===== src/rtl/key_debounce.sv =====
// Per-key 2-FF synchroniser + debounce FSM with press/release strobes.
// Optional capture/irq logic behind `KEY_DEBOUNCE_IRQ_EN.
module key_debounce #(
  parameter int NUM_KEYS        = 4,
  parameter int DEBOUNCE_CYCLES = 500000,
  parameter bit ACTIVE_LOW      = 1'b1
) (
  input  logic                clk,
  input  logic                reset,
  input  logic [NUM_KEYS-1:0] key_in,
  output logic [NUM_KEYS-1:0] key_level,
  output logic [NUM_KEYS-1:0] key_press,
  output logic [NUM_KEYS-1:0] key_release
`ifdef KEY_DEBOUNCE_IRQ_EN
  ,
  input  logic [NUM_KEYS-1:0] edge_clear,
  output logic [NUM_KEYS-1:0] edge_cap,
  output logic                irq
`endif
);

  localparam int CW = $clog2(DEBOUNCE_CYCLES + 1);
  localparam logic [CW-1:0] C_ONE  = CW'(1);
  localparam logic [CW-1:0] C_LAST = CW'(DEBOUNCE_CYCLES - 1);
  localparam logic [NUM_KEYS-1:0] REL_LVL = {NUM_KEYS{ACTIVE_LOW}};

  typedef enum logic [1:0] {
    S_RELEASED,
    S_CONF_PRESS,
    S_PRESSED,
    S_CONF_REL
  } state_t;

  logic [NUM_KEYS-1:0] r_sync1;
  logic [NUM_KEYS-1:0] r_sync2;
  logic [NUM_KEYS-1:0] w_p;

  always_ff @(posedge clk) begin
    if (reset) begin
      r_sync1 <= REL_LVL;
      r_sync2 <= REL_LVL;
    end else begin
      r_sync1 <= key_in;
      r_sync2 <= r_sync1;
    end
  end

  // pressed = 1 regardless of pin polarity
  assign w_p = r_sync2 ^ REL_LVL;

  for (genvar g = 0; g < NUM_KEYS; g++) begin : g_key
    state_t        r_state;
    state_t        w_state_nx;
    logic [CW-1:0] r_cnt;
    logic [CW-1:0] w_cnt_nx;
    logic          w_acc_p;
    logic          w_acc_r;
    logic          r_level;
    logic          r_press;
    logic          r_rel;

    always_comb begin
      w_state_nx = r_state;
      w_cnt_nx   = r_cnt;
      w_acc_p    = 1'b0;
      w_acc_r    = 1'b0;
      unique case (r_state)
        S_RELEASED: begin
          if (w_p[g]) begin
            w_state_nx = S_CONF_PRESS;
            w_cnt_nx   = C_ONE;
          end else begin
            w_cnt_nx   = '0;
          end
        end
        S_CONF_PRESS: begin
          if (!w_p[g]) begin
            w_state_nx = S_RELEASED;
            w_cnt_nx   = '0;
          end else if (r_cnt == C_LAST) begin
            w_state_nx = S_PRESSED;
            w_cnt_nx   = '0;
            w_acc_p    = 1'b1;
          end else begin
            w_cnt_nx   = r_cnt + C_ONE;
          end
        end
        S_PRESSED: begin
          if (!w_p[g]) begin
            w_state_nx = S_CONF_REL;
            w_cnt_nx   = C_ONE;
          end else begin
            w_cnt_nx   = '0;
          end
        end
        S_CONF_REL: begin
          if (w_p[g]) begin
            w_state_nx = S_PRESSED;
            w_cnt_nx   = '0;
          end else if (r_cnt == C_LAST) begin
            w_state_nx = S_RELEASED;
            w_cnt_nx   = '0;
            w_acc_r    = 1'b1;
          end else begin
            w_cnt_nx   = r_cnt + C_ONE;
          end
        end
        default: begin
          w_state_nx = S_RELEASED;
          w_cnt_nx   = '0;
        end
      endcase
    end

    always_ff @(posedge clk) begin
      if (reset) begin
        r_state <= S_RELEASED;
        r_cnt   <= '0;
        r_level <= 1'b0;
        r_press <= 1'b0;
        r_rel   <= 1'b0;
      end else begin
        r_state <= w_state_nx;
        r_cnt   <= w_cnt_nx;
        r_press <= w_acc_p;
        r_rel   <= w_acc_r;
        if (w_acc_p) r_level <= 1'b1;
        else if (w_acc_r) r_level <= 1'b0;
      end
    end

    assign key_level[g]   = r_level;
    assign key_press[g]   = r_press;
    assign key_release[g] = r_rel;
  end

`ifdef KEY_DEBOUNCE_IRQ_EN
  logic [NUM_KEYS-1:0] r_cap;
  logic [NUM_KEYS-1:0] w_cap_nx;
  logic                r_irq;

  // a new press outranks a clear landing in the same cycle
  assign w_cap_nx = (r_cap & ~edge_clear) | key_press;

  always_ff @(posedge clk) begin
    if (reset) begin
      r_cap <= '0;
      r_irq <= 1'b0;
    end else begin
      r_cap <= w_cap_nx;
      r_irq <= |w_cap_nx;
    end
  end

  assign edge_cap = r_cap;
  assign irq      = r_irq;
`endif

endmodule

===== config.mk =====
export PLATFORM = asap7
export DESIGN_NAME = key_debounce
export DESIGN_NICKNAME = d
export VERILOG_FILES = /design/src/rtl/key_debounce.sv
export SDC_FILE = /design/constraint.sdc
export NUM_CORES = 1
export LEC_CHECK = 0
export ABC_AREA = 1
export BUFFER_PORTS_ARGS = -buffer_cell BUFx3_ASAP7_75t_R
export CAP_MARGIN = 40
export CORE_ASPECT_RATIO = 0.9
export CORE_MARGIN = 2.5
export CORE_UTILIZATION = 57
export CORNER = WC
export CTS_CLUSTER_DIAMETER = 10
export DETAILED_ROUTE_END_ITERATION = 8
export PLACE_DENSITY = 0.89
export RECOVER_POWER = 100
export SYNTH_ARGS = -nofsm -noshare
export SYNTH_HDL_FRONTEND = slang
export SYNTH_SLANG_ARGS = --single-unit

===== constraint.sdc =====
# times in ps, capacitances in fF
create_clock -name clk -period 370 [get_ports clk]
set_input_delay 37 -clock clk [delete_from_list [all_inputs] [get_ports clk]]
set_output_delay 37 -clock clk [all_outputs]
set_load 10 [all_outputs]

==> flow_metrics.tcl, run 1 <==
set metrics [dict create \
    cts-htree-levels 3 \
    num-nets-final 841 \
    synth_top_area_share 0.344 \
    startpoint_type "flop" \
    grt_start_max_net_pins 21 \
    mappedNetlistArea_um2 88.2 \
    vias_per_cell 6.32 \
    io_pins 18 \
    cts_tree "built" \
    grt_usage 0.0583 \
    ys_seq_elements 104 \
    critPathTopFamily "simple AND/OR/NAND/NOR gates" \
    drc 0 \
    fin_cells 921 \
    vias 5822 \
    grt-ovfl-total 0 \
    synth_warnings 1 \
    peakVddDrop_uv 2490 \
    synth-async-reset-ratio 0 \
    worstMarginPinSlew_ps 151 \
    worst-path-buf-inv 2 \
    cts_buffers 9 \
    fmaxAchievable_ghz 2.73 \
    clock-root-buffer "BUFx4" \
    ant_nets 0 \
    ys_seq_area_frac 0.344 \
    synth_cell_types 31 \
    portBuffers 17 \
    path_clk_slew_ps 40 \
    crit_slowest_cell "DFFHQNx1" \
    fin_crit_ps 366 \
    grt_pass1_vias 5620 \
    finalSetupViolations 0 \
    yosys.area.top_type "DFFHQNx1" \
    syn_nets 694 \
    hpwl_um 1120 \
    insertion_delay_ps 98 \
    dieArea_um2 304 \
    syn_to_final_growth_pct 16.8 \
    slew_headroom 0.528 \
    crit_type "reg -> reg" \
    timing.hold.ws_ps 19.6 \
    rows 42 \
    layout_commonest_cell "BUFx2" \
    skew_ps 7.29 \
    core_um2 148 \
    fill_cells 652 \
    dr.first_iter.drc_count 87 \
    path_max_fanout 7 \
    crit_arrival_ps 443 \
    cts_buffer_depth 2 \
    routedWlPerCell_um 1.62 \
    totalWireLength_um 1490 \
    p_switching_mw 0.0888 \
    synth_top_flop_cell "DFFHQNx1" \
    p_int_mw 0.311 \
    timing.final.max_slew_violations 0 \
    die_w_um 18.1 \
    dpl.cell_count 861 \
    worstPathCellList "BUFx2 -> OR3x1 -> AND2x2 -> AOI21x1 -> BUFx3 -> AND4x1" \
    worstSetupEndpointType "flop" \
    slowest_delay_ps 100 \
    pwr-share-comb 0.039 \
    num_antenna_cells 0 \
    hold_class "in -> reg" \
    netlist_instances 688 \
    final_hold_viol_count 0 \
    clkPwrFrac 0.306 \
    grt_pass1_wl_um 2420 \
    most-common-layout-cells "BUFx2 (141), NOR2x1 (114), DFFHQNx1 (103)" \
    first_pass_iters 4 \
    cts.sinks 104 \
    syn_area_per_cell_um2 0.128 \
    drive_gt1_frac 0.372 \
    required_ps 447 \
    maxCapViolations 0 \
    start_util 0.595 \
    rsz0062_at_grt "true" \
    powerDensity_nw_per_um2 3900 \
    swShare 0.221 \
    fin_crit_sh 0.990 \
    die_h_um 16.8 \
    leakagePower_nw 1310 \
    post-route-util 0.695 \
    pwr-share-seq 0.655 \
    gp_congestion 0.544 \
    synthTopCellsByArea "DFFHQNx1 (34%), NOR2x1 (12%), NAND2x1 (8.8%)" \
    status "complete, no violations" \
]
[power by group through the flow]
stage / Combinational (mW) / Sequential, mW / Clock, mW
6_report: 0.0156 / 0.263 / 0.123
5_1_grt: 0.0163 / 0.263 / 0.131
4_1_cts: 0.0155 / 0.263 / 0.123
3_5_place_dp: 0.0137 / 0.274 / 0
3_3_place_gp: 0.0133 / 0.274 / 0
2_1_floorplan: 0.00939 / 0.275 / 0
[stage by stage]
step | cell area (um^2) | TNS (ps) | total power [mW] | setup WS (ps)
floorplan | 88.7 | -536 | 0.284 | -28.7
global placement | 97.8 | 0 | 0.288 | 8.43
detailed placement | 97.8 | -2.95 | 0.288 | -1.43
CTS | 101 | 0 | 0.401 | 2.41
global route | 103 | -94.6 | 0.410 | -6.62
finish | 103 | 0 | 0.402 | 3.66
[final timing paths]
check,slack (ps),from,to,cells after the start
min reg2reg,62,r_sync1[1]$_SDFF_PP1_,r_sync2[1]$_SDFF_PP1_,1
min,20,reset,g_key[0].r_state[0]$_SDFFE_PP0P_,3
max,4,r_sync2[3]$_SDFF_PP1_,g_key[3].r_cnt[14]$_SDFF_PP0_,6
max reg2reg,4,r_sync2[3]$_SDFF_PP1_,g_key[3].r_cnt[14]$_SDFF_PP0_,6
[state kept, by name (all words and copies together) (netlist names)]
| register | cells |
|---|---|
| r_sync2 | 4 |
| g_key.r_press | 4 |
| g_key.r_state | 8 |
| g_key.r_rel | 4 |
| g_key.r_level | 4 |
| g_key.r_cnt | 76 |
| r_sync1 | 4 |
[worst min-delay path, delay by kind of cell]
family | cells | cell delay [ps]
AOI/OAI and AO/OA | 1 | 31
buffers and inverters | 2 | 69
[repair_timing]
action / CTS / global route
hold endpoints to repair: 8 / 0
cloned: 0 / 1
endpoints found under the setup margin: 12 / 45
resized for setup: 1 / 18
hold buffers: 12 / 0
setup buffers: 8 / 27
pin swaps: 4 / 18
[synth_stat cells (11+ instances only)]
| library cell | instances |
|---|---|
| AND2x2 | 27 |
| AND3x1 | 25 |
| AND4x1 | 18 |
| AOI21x1 | 20 |
| BUFx2 | 24 |
| DFFHQNx1 | 104 |
| INVx1 | 84 |
| NAND2x1 | 89 |
| NAND2x2 | 13 |
| NAND3x1 | 22 |
| NOR2x1 | 116 |
| NOR2x2 | 24 |
| NOR3x1 | 17 |
| OAI21x1 | 21 |
| XNOR2x2 | 11 |
| XOR2x2 | 21 |
[area by class of cell]
type | count | area [um^2] | area share
clock inverters | 1 | 0.0729 | 0.000708
flip-flops and latches | 104 | 30.3 | 0.295
inverters | 88 | 3.95 | 0.0384
repair buffers | 163 | 12.6 | 0.122
well taps | 84 | 2.45 | 0.0238
clock buffers | 12 | 1.18 | 0.0115
multi-input cells | 469 | 52.4 | 0.509
[layer usage]
| metal | vias up | routed length [um] | track usage |
|---|---|---|---|
| M2 | 3153 | 587 | 0.129 |
| M1 | 2423 | - | - |
| M5 | 0 | 21 | 0.00873 |
| M4 | 25 | 100 | 0.0190 |
| M7 | - | 0 | 0 |
| M3 | 221 | 783 | 0.124 |
| M6 | 0 | 0 | 0 |
[cell families (layout without fill, tap and decap cells)]
| group | after synthesis | after routing | share of synthesized area |
|---|---|---|---|
| AO/OA/AOI/OAI | 58 | 58 | 0.0762 |
| XOR/XNOR | 32 | 32 | 0.0582 |
| buffers and inverters | 116 | 264 | 0.0717 |
| flip-flops | 104 | 104 | 0.344 |
| AND/OR/NAND/NOR | 378 | 379 | 0.450 |
(Power assumes the default switching activity.)
==> run 2: changes to the inputs <==
--- a/config.mk
+++ b/config.mk
@@ -8,13 +8,15 @@
 export ABC_AREA = 1
 export BUFFER_PORTS_ARGS = -buffer_cell BUFx3_ASAP7_75t_R
 export CAP_MARGIN = 40
+export CELL_PAD_IN_SITES_DETAIL_PLACEMENT = 1
+export CELL_PAD_IN_SITES_GLOBAL_PLACEMENT = 2
 export CORE_ASPECT_RATIO = 0.9
 export CORE_MARGIN = 2.5
-export CORE_UTILIZATION = 57
+export CORE_UTILIZATION = 38
 export CORNER = WC
 export CTS_CLUSTER_DIAMETER = 10
 export DETAILED_ROUTE_END_ITERATION = 8
-export PLACE_DENSITY = 0.89
+export PLACE_DENSITY = 0.88
 export RECOVER_POWER = 100
 export SYNTH_ARGS = -nofsm -noshare
 export SYNTH_HDL_FRONTEND = slang
==> run 2 against run 1 <==
  * Die area rose by 35%
  * Flip-flop and latch count did not move
  * Sequential share of layout area fell by 0.29 points
  * Wire length rose by 6.1%
  * Core utilization fell by 23 points
  * Setup slack got worse by 3.0 ps
  * Critical path type unchanged
  * Critical endpoint is now g_key[2].r_cnt[18]$_SDFF_PP0_
  * Largest cell class unchanged
==> flow_metrics.tcl, run 2 (synthesized netlist as in run 1, its figures left out) <==
set metrics [dict create \
    cts_buffers 9 \
    layout_commonest_cell "BUFx2" \
    portBuffers 17 \
    worst-path-buf-inv 2 \
    routedWlPerCell_um 1.69 \
    die_h_um 19.5 \
    cts.sinks 104 \
    hold_start "key_in[2]" \
    status "complete, no violations" \
    worstMarginPinSlew_ps 137 \
    cts_tree "built" \
    wl_m2_um 684 \
    path_common_cell "NAND2x2" \
    path_max_fanout 5 \
    dieArea_um2 410 \
    clock-root-buffer "BUFx4" \
    peakVddDrop_uv 2210 \
    powerDensity_nw_per_um2 3990 \
    grt_start_max_net_pins 21 \
    worstSetupEndpointType "flop" \
    skew_ps 7.97 \
    fin_crit_ps 369 \
    fin_crit_sh 0.998 \
    largest-register "g_key.r_cnt" \
    rsz0062_at_grt "true" \
    totalWireLength_um 1580 \
    finalSetupViolations 0 \
    insertion_delay_ps 100 \
    m3_wirelength_um 825 \
    crit_slowest_cell "DFFHQNx1" \
    slowest_delay_ps 119 \
    syn_to_final_growth_pct 17.9 \
    start_util 0.393 \
    most-common-layout-cells "BUFx2 (130), NOR2x1 (112), DFFHQNx1 (104)" \
    core_um2 224 \
    ant_nets 0 \
    io_pins 18 \
    cts_buffer_depth 2 \
    grt_usage 0.0462 \
    leakagePower_nw 1320 \
    r2r-start "g_key[2].r_cnt[6]$_SDFF_PP0_" \
    grt-ovfl-total 0 \
    grt_pass1_vias 5690 \
    gp_congestion 0.535 \
    timing.hold.ws_ps 17.7 \
    maxCapViolations 0 \
    worstPathCellList "NAND2x2 -> NOR2x2 -> NAND2x2 -> INVx2 -> AOI21x1 -> NAND2x2 -> BUFx6f -> NOR3x1" \
    hpwl_um 1220 \
    crit_type "reg -> reg" \
    fmaxAchievable_ghz 2.71 \
    p_total_mw 0.415 \
    grt_pass1_wl_um 2580 \
    hold_class "in -> reg" \
    critPathLaunch "g_key[2].r_cnt[6]$_SDFF_PP0_" \
    vias_per_cell 5.99 \
    wl_m4_um 50 \
    final_hold_viol_count 0 \
    cts-htree-levels 3 \
    critPathTopFamily "simple AND/OR/NAND/NOR gates" \
    crit_arrival_ps 444 \
    dr.first_iter.drc_count 52 \
    biggestRegsByFlops "g_key.r_cnt: 76 flops, g_key.r_state: 8 flops" \
    drive_gt1_frac 0.370 \
    vias 5608 \
    num-nets-final 835 \
    slew_headroom 0.572 \
    required_ps 445 \
    die_w_um 21.1 \
    post-route-util 0.463 \
    rows 52 \
    first_pass_iters 4 \
    largest_reg_flops 76 \
    drc 0 \
    path_clk_slew_ps 47 \
    num_antenna_cells 0 \
    timing.final.max_slew_violations 0 \
    startpoint_type "flop" \
]
[run 2: changes by cell type in the layout (fill, tap and decap cells not counted), moves of 2 or more]
cell / before / now
BUFx3: 17 / 15
NOR2x2: 26 / 28
INVx3: 1 / 3
BUFx6f: 6 / 10
BUFx2: 141 / 130
NOR2x1: 114 / 112
[run 2: layout make-up]
type	instances	area (um^2)
Tap cell	104	3.03
Clock inverter	4	0.539
Timing Repair Buffer	157	12.7
Clock buffer	11	1.20
Sequential cell	104	30.3
Fill cell	1467	120
Inverter	88	3.97
Multi-Input combinational cell	469	52.3
[run 2: metrics by stage]
step / setup TNS, ps / area, um^2 / instances / setup slack, ps
after floorplan: -536 / 88.7 / 688 / -28.7
after global placement: 0 / 97.7 / 871 / 1.85
after detailed placement: -8.22 / 97.7 / 871 / -3.56
after global routing: -151 / 104 / 937 / -12.3
after CTS: -0.874 / 101 / 904 / -0.559
final: 0 / 104 / 937 / 0.658
[run 2: worst register-to-register path, delay by kind of cell, from the launching register on]
kind,cells,stage delay (ps)
buffers and inverters,2,58
flip-flops,1,119
AND/OR/NAND/NOR,5,135
AO/OA/AOI/OAI,1,34
[run 2: repair_timing]
action	CTS	global route
pin swaps	5	31
hold buffers	8	0
gates resized for setup	4	21
endpoints found under the hold margin	4	0
setup buffers	10	31
cloned	0	2
setup endpoints to repair	26	65
[run 2: final timing paths]
check	end	slack [ps]	cells past startpoint
hold reg to reg	r_sync2[3]$_SDFF_PP1_	66	1
setup / recovery	g_key[2].r_cnt[18]$_SDFF_PP0_	0.7	8
hold / removal	r_sync1[2]$_SDFF_PP1_	18	4
setup reg to reg	g_key[2].r_cnt[18]$_SDFF_PP0_	0.7	8
[run 2: power by group]
part	switching (mW)	total, mW	internal (mW)
Combinational	0.00776	0.0149	0.00615
Sequential	0.00137	0.263	0.261
Clock	0.0875	0.137	0.0499
Total	0.0966	0.415	0.317
[run 2: metal layers]
layer,global-route usage,up-vias,part of all wire
M1,-,2413,-
M2,0.104,3076,0.43
M3,0.0987,101,0.52
M4,0.0110,18,0.032
M5,0.00862,0,0.015
M6,0,0,0
M7,0,-,0
==> run 3: changes to the inputs <==
--- a/config.mk
+++ b/config.mk
@@ -16,6 +16,7 @@
 export CORNER = WC
 export CTS_CLUSTER_DIAMETER = 10
 export DETAILED_ROUTE_END_ITERATION = 8
+export MAX_ROUTING_LAYER = M5
 export PLACE_DENSITY = 0.88
 export RECOVER_POWER = 100
 export SYNTH_ARGS = -nofsm -noshare
==> run 3 against run 2 <==
  * Register-to-register slack better by 4 ps
  * Die area is the same
  * Via count shrank 0.64%
  * Non-clock buffer count fell by 4
  * Clock-buffer cell count down 1
  * Final cell count fell by 0.32%
  * Global-route usage up 1.4 points
  * Highest routed layer unchanged
  * Critical endpoint is now g_key[2].r_cnt[2]$_SDFF_PP0_
==> flow_metrics.tcl, run 3 (synthesized netlist as in run 1, its figures left out) <==
set metrics [dict create \
    hpwl_um 1230 \
    drive_gt1_frac 0.364 \
    timing.hold.ws_ps 15.5 \
    fill_cells 1455 \
    cts_buffer_depth 2 \
    dr.first_iter.drc_count 32 \
    grt_pass1_wl_um 2580 \
    peakVddDrop_uv 1750 \
    grt_pass1_vias 5747 \
    path_clk_slew_ps 50 \
    vias_per_cell 5.97 \
    r2r_setup_slack_ps 5 \
    cts_buffers 9 \
    startpoint_type "flop" \
    drc 0 \
    num_antenna_cells 0 \
    num-nets-final 831 \
    crit_arrival_ps 443 \
    insertion_delay_ps 99 \
    fin_crit_ps 365 \
    largest-register "g_key.r_cnt" \
    die_w_um 21.1 \
    cts-htree-levels 3 \
    leakagePower_nw 1320 \
    grt-ovfl-total 0 \
    slew_headroom 0.569 \
    worstSetupEndpointType "flop" \
    maxCapViolations 0 \
    ant_nets 0 \
    rows 52 \
    skew_ps 7.94 \
    dieArea_um2 410 \
    clock-root-buffer "BUFx4" \
    status "complete, no violations" \
    hold_class "in -> reg" \
    required_ps 448 \
    timing.final.max_slew_violations 0 \
    portBuffers 17 \
    grt_start_max_net_pins 21 \
    fin_crit_sh 0.988 \
    fmaxAchievable_ghz 2.74 \
    core_um2 224 \
    powerDensity_nw_per_um2 4050 \
    routedWlPerCell_um 1.70 \
    finalSetupTns_ps 0 \
    biggestRegsByFlops "g_key.r_cnt: 76 flops, g_key.r_state: 8 flops" \
    critPathLaunch "g_key[2].r_cnt[6]$_SDFF_PP0_" \
    gp_congestion 0.584 \
    vias 5572 \
    most-common-layout-cells "BUFx2 (126), NOR2x1 (113), DFFHQNx1 (104)" \
    cts.sinks 104 \
    grt_usage 0.0603 \
    fin_cells 934 \
    finalSetupViolations 0 \
    totalWireLength_um 1590 \
    worstReg2RegEnd "g_key[2].r_cnt[2]$_SDFF_PP0_" \
    multi_input_area_um2 52.2 \
    path_max_fanout 6 \
    syn_to_final_growth_pct 17.4 \
    die_h_um 19.5 \
    r2r_cells 7 \
    final_hold_viol_count 0 \
    ff_latch_area_um2 30.3 \
    dpl.cell_count 871 \
    worstMarginPinSlew_ps 138 \
    rsz0062_at_grt "true" \
    start_util 0.393 \
    r2r-start "g_key[2].r_cnt[6]$_SDFF_PP0_" \
    layout_commonest_cell "BUFx2" \
    first_pass_iters 3 \
    io_pins 18 \
    largest_reg_flops 76 \
    crit_type "reg -> reg" \
    crit_end "g_key[2].r_cnt[2]$_SDFF_PP0_" \
    cts_tree "built" \
]
## run 3: cell types whose count changed in the layout (fill, tap and decap cells not counted), sizes merged
cell | before | now
INV | 91 | 93
BUF | 168 | 163
## run 3: layer usage
layer  part of all wire  routed length (um)  vias up  track usage
M1                    -                   -     2406            -
M4                0.034                  54       21       0.0114
M2                 0.42                 672     3040        0.102
M6                    0                   0        0            -
M7                    0                   0        -            -
M5                0.013                  20        0      0.00785
M3                 0.53                 839      105        0.101
## run 3: critical path, cell delays in order, from the launching register on
cell and delay [ps]:
DFFHQNx1 118, NAND2x2 39, NOR2x2 23, NAND2x2 22, INVx2 17, AOI21x1 35, BUFx6f 42, AND4x2 48
## run 3: area by class of cell
type | instances | area share
Clock inverter | 6 | 0.00788
Sequential cell | 104 | 0.293
Timing Repair Buffer | 153 | 0.119
Clock buffer | 10 | 0.00957
Tap cell | 104 | 0.0293
Inverter | 88 | 0.0381
Multi-Input combinational cell | 469 | 0.503
## run 3: how the worst min path moves through the flow
| stage | endpoint | from | slack, ps | depth (start not counted) |
|---|---|---|---|---|
| after global routing | r_sync1[2]$_SDFF_PP1_ | key_in[2] | 7 | 4 |
| after CTS | g_key[3].r_cnt[1]$_SDFF_PP0_ | reset | 0.1 | 4 |
| after global placement | r_sync2[0]$_SDFF_PP1_ | r_sync1[0]$_SDFF_PP1_ | 68 | 1 |
| after floorplan | r_sync1[0]$_SDFF_PP1_ | key_in[0] | 53 | 1 |
| final | r_sync1[1]$_SDFF_PP1_ | key_in[1] | 15 | 4 |
| after detailed placement | r_sync2[2]$_SDFF_PP1_ | r_sync1[2]$_SDFF_PP1_ | 68 | 1 |
## run 3: timing repair
item / CTS / global route
pin swaps: 6 / 26
setup buffers: 13 / 24
setup endpoints to repair: 29 / 72
hold endpoints to repair: 4 / 0
hold buffers: 8 / 0
gates resized for setup: 7 / 17
cloned: 0 / 2
## run 3: through the flow
step	utilization	area, um^2	setup WS, ps	power (mW)
2_1_floorplan	-	88.7	-28.7	0.284
3_5_place_dp	0.435	97.7	-2.37	0.288
5_1_grt	0.462	104	-9.83	0.432
3_3_place_gp	0.435	97.7	1.32	0.288
6_report	0.462	104	4.51	0.420
4_1_cts	0.451	101	-2.19	0.424
## run 3: where the power goes
part           internal [mW]  switching (mW)
combinational        0.00599         0.00760
clock                 0.0460          0.0960
sequential             0.261         0.00138
